<file path="src/rtl/pc_seq_pkg.sv">
// ============================================================================
// pc_seq_pkg : shared state encoding and constants for the PC sequencer
// Rev 1.0 : initial release
// ============================================================================
`default_nettype none

package pc_seq_pkg;

  localparam int XLEN_DEFAULT = 32;
  localparam int PC_INC       = 4;

  typedef enum logic [2:0] {
    ST_FETCH  = 3'd0,
    ST_DECODE = 3'd1,
    ST_EXEC   = 3'd2,
    ST_MEM    = 3'd3,
    ST_WB     = 3'd4,
    ST_HALT   = 3'd5,
    ST_TRAP   = 3'd6
  } state_e;

endpackage

`default_nettype wire

</file>
<file path="src/rtl/pc_next_calc.sv">
// ============================================================================
// pc_next_calc : combinational next-PC selection (seq / branch / JAL / JALR)
// Config macro : PC_MISALIGN_TRAP_EN (report misaligned targets, else align)
// Rev 1.0 : initial release
// ============================================================================
`default_nettype none

module pc_next_calc
  import pc_seq_pkg::*;
#(
  parameter int XLEN = XLEN_DEFAULT
) (
  input  logic [XLEN-1:0] pc,
  input  logic [XLEN-1:0] imm,
  input  logic [XLEN-1:0] rs1_val,
  input  logic            is_jal,
  input  logic            is_jalr,
  input  logic            is_branch,
  input  logic            br_taken,
  output logic [XLEN-1:0] npc,
  output logic [XLEN-1:0] pc_plus4,
  output logic            misaligned
);

  logic [XLEN-1:0] pc_rel;
  logic [XLEN-1:0] jalr_tgt;
  logic [XLEN-1:0] target;

  always_comb begin
    pc_plus4 = pc + XLEN'(PC_INC);
    pc_rel   = pc + imm;
    jalr_tgt = (rs1_val + imm) & ~XLEN'(1);
    target   = pc_plus4;
    if (is_jal) begin
      target = pc_rel;
    end else if (is_jalr) begin
      target = jalr_tgt;
    end else if (is_branch && br_taken) begin
      target = pc_rel;
    end
`ifdef PC_MISALIGN_TRAP_EN
    npc        = target;
    misaligned = |target[1:0];
`else
    // Without trapping, low bits are simply dropped so the PC stays word aligned.
    npc        = target & ~XLEN'(3);
    misaligned = 1'b0;
`endif
  end

endmodule

`default_nettype wire

</file>
<file path="src/rtl/pc_sequencer.sv">
// ============================================================================
// pc_sequencer : multi-cycle FETCH/DECODE/EXEC/MEM/WB control, owns the PC
// Config macro : PC_MISALIGN_TRAP_EN (misaligned targets enter TRAP)
// Rev 1.0 : initial release
// ============================================================================
`default_nettype none

module pc_sequencer
  import pc_seq_pkg::*;
#(
  parameter int              XLEN     = XLEN_DEFAULT,
  parameter logic [XLEN-1:0] RESET_PC = '0
) (
  input  logic            clock,
  input  logic            reset,
  output logic            imem_req,
  input  logic            imem_ack,
  output logic            ir_write,
  input  logic            is_jal,
  input  logic            is_jalr,
  input  logic            is_branch,
  input  logic            br_taken,
  input  logic            halt,
  input  logic            mem_op,
  input  logic            mem_ack,
  input  logic            wb_en,
  input  logic [XLEN-1:0] imm,
  input  logic [XLEN-1:0] rs1_val,
  output logic [XLEN-1:0] pc,
  output logic [XLEN-1:0] pc_plus4,
  output logic            reg_write,
  output logic            retire,
  output logic            halted,
  output logic            trap,
  output logic [2:0]      state
);

  state_e          state_q, state_d;
  logic [XLEN-1:0] pc_q, pc_d;
  logic [XLEN-1:0] npc_q, npc_d;
  logic [XLEN-1:0] calc_npc;
  logic            calc_misaligned;

  pc_next_calc #(
    .XLEN (XLEN)
  ) u_pc_next_calc (
    .pc         (pc_q),
    .imm        (imm),
    .rs1_val    (rs1_val),
    .is_jal     (is_jal),
    .is_jalr    (is_jalr),
    .is_branch  (is_branch),
    .br_taken   (br_taken),
    .npc        (calc_npc),
    .pc_plus4   (pc_plus4),
    .misaligned (calc_misaligned)
  );

  always_ff @(posedge clock) begin
    if (reset) begin
      state_q <= ST_FETCH;
      pc_q    <= RESET_PC;
      npc_q   <= RESET_PC;
    end else begin
      state_q <= state_d;
      pc_q    <= pc_d;
      npc_q   <= npc_d;
    end
  end

  always_comb begin
    state_d   = state_q;
    pc_d      = pc_q;
    npc_d     = npc_q;
    imem_req  = 1'b0;
    ir_write  = 1'b0;
    reg_write = 1'b0;
    retire    = 1'b0;
    halted    = 1'b0;
    unique case (state_q)
      ST_FETCH: begin
        imem_req = 1'b1;
        if (imem_ack) begin
          ir_write = 1'b1;
          state_d  = ST_DECODE;
        end
      end
      ST_DECODE: begin
        state_d = halt ? ST_HALT : ST_EXEC;
      end
      ST_EXEC: begin
        // Target is captured here so WB does not depend on decoder stability.
        npc_d = calc_npc;
        if (calc_misaligned) begin
          state_d = ST_TRAP;
        end else begin
          state_d = mem_op ? ST_MEM : ST_WB;
        end
      end
      ST_MEM: begin
        if (mem_ack) begin
          state_d = ST_WB;
        end
      end
      ST_WB: begin
        reg_write = wb_en;
        retire    = 1'b1;
        pc_d      = npc_q;
        state_d   = ST_FETCH;
      end
      ST_HALT: begin
        halted = 1'b1;
      end
      ST_TRAP: begin
        state_d = ST_TRAP;
      end
      default: begin
        state_d = ST_FETCH;
      end
    endcase
  end

`ifdef PC_MISALIGN_TRAP_EN
  assign trap = (state_q == ST_TRAP);
`else
  assign trap = 1'b0;
`endif

  assign pc    = pc_q;
  assign state = state_q;

endmodule

`default_nettype wire

</file>
<file path="config.mk">
export PLATFORM = ihp-sg13g2
export DESIGN_NAME = pc_sequencer
export DESIGN_NICKNAME = d
export VERILOG_FILES = /design/src/rtl/pc_seq_pkg.sv /design/src/rtl/pc_next_calc.sv /design/src/rtl/pc_sequencer.sv
export SDC_FILE = /design/constraint.sdc
export NUM_CORES = 1
export LEC_CHECK = 0
export CAP_MARGIN = 20
export CORE_UTILIZATION = 43
export DETAILED_ROUTE_END_ITERATION = 10
export DONT_BUFFER_PORTS = 1
export PLACE_DENSITY = 0.59
export SKIP_CTS_REPAIR_TIMING = 1
export SLEW_MARGIN = 20
export SYNTH_ARGS = -nofsm -noshare
export SYNTH_HDL_FRONTEND = slang
export SYNTH_SLANG_ARGS = --single-unit
</file>
<file path="constraint.sdc">
create_clock -name clock -period 5.9 [get_ports clock]
set_input_delay 0.295 -clock clock [delete_from_list [all_inputs] [get_ports clock]]
set_output_delay 0.295 -clock clock [all_outputs]
set_load 0.1 [all_outputs]
</file>
==> results of run 1 <==
==> registers in the layout (all words and copies together) (netlist names) <==
register and count:
npc_q 30, pc 30, state 3
==> cell type report <==
class,instances,area [um2],share of cell area
Tie cell,68,494,0.0349
Multi-Input combinational cell,905,9150,0.647
Sequential cell,63,3090,0.218
Clock inverter,1,5.44,0.000385
Clock buffer,17,749,0.0530
Inverter,58,318,0.0224
Timing Repair Buffer,48,348,0.0246
==> synth_stat cells <==
cell type	n
nand2_1	136
a21oi_1	118
o21ai_1	113
nor2_1	109
xnor2_1	100
buf_1	74
dfrbpq_1	63
inv_1	57
xor2_1	38
a221oi_1	37
a22oi_1	32
or2_1	31
nand3_1	27
buf_4	26
a21o_1	25
nor3_1	25
and2_1	22
buf_2	18
nand2b_1	15
nand4_1	11
nor4_1	11
and3_1	10
buf_8	9
and4_1	8
nor2b_1	8
nand3b_1	7
mux2_1	5
or4_1	5
nor2_2	3
or3_1	3
a21oi_2	1
and4_2	1
buf_16	1
inv_2	1
mux2_2	1
nand2_2	1
nor3_2	1
nor4_2	1
tiehi	1
tielo	1
==> critical path: stages, from the launching register on <==
cell and delay (ns):
dfrbpq_1 0.55, and4_1 0.34, nand3_1 0.26, nor4_2 0.28, and3_1 0.19, and4_2 0.22
nand3_1 0.23, nor3_2 0.25, nand4_1 0.18, xnor2_1 0.73
==> layer usage <==
| metal | vias up | global-route usage | routed length, um |
|---|---|---|---|
| Metal5 | - | 0 | 10 |
| Metal4 | 4 | 0.00296 | 1400 |
| Metal3 | 202 | 0.179 | 17600 |
| Metal2 | 3573 | 0.244 | 17700 |
| Metal1 | 3893 | - | - |
==> where the power goes <==
part / internal, mW / switching [mW] / total, mW
clock: 0.406 / 0.170 / 0.577
sequential: 0.623 / 0.0226 / 0.645
combinational: 0.0950 / 0.190 / 0.285
==> kinds of logic (layout without fill, tap and decap cells) <==
kind of cell | count (synthesis) | in the layout | share of synthesized area
multiplexers | 6 | 6 | 0.00796
XOR/XNOR | 138 | 138 | 0.144
AND/OR/NAND/NOR | 435 | 435 | 0.268
buffers and inverters | 186 | 124 | 0.119
AO/OA/AOI/OAI | 326 | 326 | 0.238
flip-flops | 63 | 63 | 0.222
other | 2 | 68 | 0.00104
==> worst max path at each step <==
stage,to,slack [ns],cells after the start
after floorplan,npc_q[31]$_SDFFE_PP0P_,2.62,16
after global placement,npc_q[31]$_SDFFE_PP0P_,2.16,14
after detailed placement,npc_q[31]$_SDFFE_PP0P_,2.13,14
after CTS,pc_plus4[30],2.01,9
after global routing,pc_plus4[30],1.85,9
final,pc_plus4[30],2.06,9
==> key figures, run 1 <==
Timing
  • Worst-Margin Slew: 1.38 ns
  • Setup TNS: 0 ns
  • RSZ-0062 raised after global routing: false
  • Worst Hold Slack: 0.0595 ns
  • Fmax: 261 MHz
  • Final hold viol count: 0
  • Setup slack after layout: 2.06 ns
  • Worst slew margin: 0.449
  • Final Skew: 0.00537 ns
  • Max-fanout violation count: 1
  • Final Critical Period: 3.84 ns
  • Tcrit/Tclk final: 0.650
  • Final setup violation count: 0
  • Pins Over Slew Limit: 0

Yosys
  • Synth Instances: 1156
  • Seq/Total Area, Yosys: 0.222
  • Synthesis Warnings: 1
  • Yosys top cell area share: 0.222
  • Seq cells post-synth: 63
  • Post-synth cell types: 40
  • Synth area leader: dfrbpq_1
  • Syn Std Cell Area: 0.0139 mm2
  • Synth top area cells: dfrbpq_1, xnor2_1, a21oi_1
  • Syn avg cell area: 12.0 um2

Final layout
  • Final net count: 1236
  • Core Util, Final: 0.444
  • Fraction of layout cells with a size suffix above 1: 0.0233
  • Area grow syn2layout: 1.78%
  • Finished Layout Cells: 1160
  • Most frequent cells in the layout: nand2_1, a21oi_1, o21ai_1, nor2_1, xnor2_1
  • Commonest non-fill, non-tap cell in the layout: nand2_1
  • Fin area: 0.0141 mm2
  • Number of antenna diodes: 0
  • Filler Cell Count: 2067

Place
  • IO buf count: 0
  • Dpl cell area: 0.0134 mm2
  • Place WS: 2.13 ns
  • GPL Wtd Cong: 0.515
  • Placed instance count: 1142
  • Detailed placement HPWL: 29.2 mm

Routing
  • TritonRoute pass-1 iters: 4
  • Drt total wl: 36.6 mm
  • Initial DRC Count: 466
  • Via Count: 7672
  • DR WL/cell: 31.6 um
  • Vias per cell: 6.61
  • Routed Antenna Nets: 0
  • DRC viols: 0

Setup path
  • Worst EP arrival: 3.54 ns
  • Launching point of the worst reg2reg path: pc[4]$_SDFFE_PP0P_
  • Reg2Reg Setup Slack: 2.13 ns
  • Critical path fanouts, max: 8
  • FF-to-FF path depth: 14
  • Crit path kind: flip-flop to output pin
  • Worst EP required: 5.61 ns
  • Crit Reg-Reg Endpoint: npc_q[31]$_SDFFE_PP0P_
  • Crit path launch type: flip-flop
  • CP Launch Point: pc[4]$_SDFFE_PP0P_
  • Critical Path End Type: output pin

Power and ir drop
  • Pwr Density: 107 mW/mm2
  • Worst vdd ir: 2470 uV
  • Leak Pwr: 1150 nW
  • Total power: 1.51 mW

Run status
  • Status: finished, violations left
  • Failing checks: max-fanout violations

Die
  • Core area: 0.0319 mm2
  • Die area: 0.0461 mm2
  • Die height: 215 um
  • Top Ports: 148
  • Starting Density: 0.436
  • Row count: 47
  • Tap cells: 0
  • Die width: 215 um

Global routing
  • Gr usage total: 0.105
  • Largest net degree at the start of global routing: 48
  • Remaining global-route overflow: 0
  • Vias in the first global route: 7562
  • Initial antenna violation count: 0
  • First-pass GRT wire length: 54.8 mm

Clock network
  • Clock transition at the registers of the reported paths: 0.03 ns
  • Clock tree buffer depth: 2
  • TritonCTS Sinks: 63
  • Later-pin clock latency in the skew report: 0.30 ns
  • H-tree Lvls: 4
  • Root buf cell: buf_8
  • CTS tree: done
  • CTS Buf Count: 17

Worst hold path
  • Worst Hold Depth: 1
  • Min-Delay Path Class: primary input to flip-flop
  • Hold EP: pc[30]$_SDFFE_PP0P_
  • HP Start: reset

Run
  • Max-Cap Viols: 0
No activity file was read; power rests on OpenSTA's default activity.
==> run 2: changes to the inputs <==
Settings changed: PLACE_DENSITY 0.59 to 0.61.
Clock period 5.9 ns to 3.16 ns, I/O delays scaled along.
==> run 2 against run 1 <==
Against the previous run:
- the run still ends with max-fanout violations unresolved
- combinational power grew 95%
- clock power grew 98%
- wire length grew 0.41%
- final cell count grew 5.3%
- worst hold slack lost 0.032 ns
- core utilization grew 1.6 points
==> key figures, run 2 (synthesis results as in run 1) <==
Run status
  • Status: finished, violations left
  • Failing checks: max-fanout violations

Routing
  • DR WL/cell: 30.1 um (-4.7%)
  • Via Count: 7988 (+4.1%)
  • Vias per cell: 6.54 (-1.2%)
  • Metal4 wire length: 1.58 mm (+13%)
  • WL Metal2: 18.1 mm (+2.4%)
  • Metal3 wire length: 17.1 mm (-2.7%)
  • DRC viols: 0 (unchanged)
  • Initial DRC Count: 565 (+21%)
  • Drt total wl: 36.8 mm (+0.41%)
  • TritonRoute pass-1 iters: 5 (+1)
  • Routed Antenna Nets: 0 (unchanged)

Global routing
  • Gr usage total: 0.104 (-0.00110)
  • Vias in the first global route: 7628 (+0.87%)
  • Initial antenna violation count: 0 (unchanged)
  • Remaining global-route overflow: 0 (unchanged)
  • First-pass GRT wire length: 54.3 mm (-0.98%)
  • Largest net degree at the start of global routing: 48 (unchanged)

Run
  • Max-Cap Viols: 0 (unchanged)

Place
  • IO buf count: 0 (unchanged)
  • GPL Wtd Cong: 0.505 (-1.8%)
  • Detailed placement HPWL: 29.1 mm (-0.46%)
  • Dpl cell area: 0.0137 mm2 (+2.5%)

Final layout
  • Most frequent cells in the layout: nand2_1, a21oi_1, o21ai_1, nor2_1, buf_1
  • Commonest non-fill, non-tap cell in the layout: nand2_1
  • Fin area: 0.0147 mm2 (+3.7%)
  • Fraction of layout cells with a size suffix above 1: 0.0295 (+0.00618)
  • Final net count: 1284 (+3.9%)
  • Area grow syn2layout: 5.52%
  • Number of antenna diodes: 0 (unchanged)

Timing
  • Pins Over Slew Limit: 0 (unchanged)
  • RSZ-0062 raised after global routing: false
  • Max-fanout violation count: 2 (+1)
  • Final hold viol count: 0 (unchanged)
  • Final setup violation count: 0 (unchanged)
  • Final Critical Period: 2.95 ns
  • Final Skew: 0.00563 ns (+0.000259 ns)
  • Worst-Margin Slew: 0.613 ns (-0.768 ns)
  • Worst slew margin: 0.756 (+0.306)
  • Tcrit/Tclk final: 0.935
  • Setup TNS: 0 ns (unchanged)
  • Fmax: 339 MHz

Setup path
  • Crit path launch type: flip-flop
  • Critical path fanouts, max: 6 (-2)
  • Critical Path End Type: output pin
  • Crit path kind: flip-flop to output pin
  • Worst EP required: 3.00 ns (-2.61 ns)
  • Worst EP arrival: 2.80 ns (-0.74 ns)

Clock network
  • CTS Buf Count: 17 (unchanged)
  • Clock tree buffer depth: 2 (unchanged)
  • Root buf cell: buf_8
  • Later-pin clock latency in the skew report: 0.30 ns (about the same)
  • TritonCTS Sinks: 63 (unchanged)
  • Clock transition at the registers of the reported paths: 0.03 ns (about the same)
  • H-tree Lvls: 4 (unchanged)
  • CTS tree: done

Die
  • Core area: 0.0319 mm2 (unchanged)
  • Row count: 47 (unchanged)
  • Top Ports: 148 (unchanged)
  • Starting Density: 0.436 (unchanged)
  • Die height: 215 um (unchanged)
  • Tap cells: 0 (unchanged)
  • Die area: 0.0461 mm2 (unchanged)
  • Die width: 215 um (unchanged)

Worst hold path
  • Min-Delay Path Class: primary input to flip-flop

Power and ir drop
  • Worst vdd ir: 6830 uV (+180%)
  • Pwr Density: 197 mW/mm2 (+85%)
  • Clock power frac: 0.393 (+0.010)
  • Sequential power share: 0.415 (-0.013)
  • Comb power frac: 0.192 (+0.003)
  • Leak Pwr: 1120 nW (-2.5%)
  • Cell Int Power: 2.16 mW (+92%)
  • P_sw: 0.738 mW (+93%)
  • Sw frac: 0.255 (+0.000931)
run 2: cell types whose count changed in the layout (fill, tap and decap cells not counted), sizes merged:
cell         previous run  this run
dlygate4sd3             0         2
buf                    65       125
run 2: cell type report:
type	instances	area, um2
Inverter	58	318
Clock buffer	31	851
Sequential cell	63	3090
Clock inverter	1	5.44
Multi-Input combinational cell	905	9150
Tie cell	68	494
Fill cell	2051	17200
Timing Repair Buffer	96	760
run 2: per-stage QoR:
step	hold slack (ns)	utilization	setup WS, ns	power, mW	cells
after floorplan	0.267	-	0.0676	1.68	1222
after global placement	0.252	0.431	0.380	1.74	1187
after detailed placement	0.254	0.431	0.330	1.75	1187
after CTS	-0.0821	0.457	0.184	2.89	1219
after global routing	0.00666	0.460	0.00191	3.00	1222
final	0.0273	0.460	0.206	2.89	1222
run 2: power groups by stage:
stage | sequential, mW | combinational (mW) | clock, mW
after global routing | 1.20 | 0.609 | 1.19
after global placement | 1.21 | 0.535 | 0
final | 1.20 | 0.556 | 1.14
after detailed placement | 1.21 | 0.538 | 0
after CTS | 1.20 | 0.541 | 1.15
after floorplan | 1.22 | 0.464 | 0
run 2: worst max-delay path, stage by stage (launching register included):
cell and delay, ns:
dfrbpq_2 0.21, and4_1 0.21, nand3_1 0.23, nor4_2 0.28, and3_1 0.21, and4_2 0.23, nand3_1 0.19, nor2_2 0.19
nand2_2 0.11, nor2_2 0.09, xor2_1 0.15, buf_1 0.39
run 2: routing by layer:
layer   part of all wire  GRT usage
Metal3              0.46      0.173
Metal4             0.043    0.00134
Metal5           0.00073          0
Metal2              0.49      0.249
run 2: worst paths after layout:
kind	startpoint	end	slack, ns	depth (start not counted)
hold / removal	is_jal	npc_q[5]$_SDFFE_PP0P_	0.03	3
setup / recovery	pc[2]$_SDFFE_PP0P_	pc_plus4[31]	0.21	11
setup reg to reg	pc[5]$_SDFFE_PP0P_	npc_q[29]$_SDFFE_PP0P_	0.29	15
hold reg to reg	npc_q[13]$_SDFFE_PP0P_	pc[13]$_SDFFE_PP0P_	0.29	2
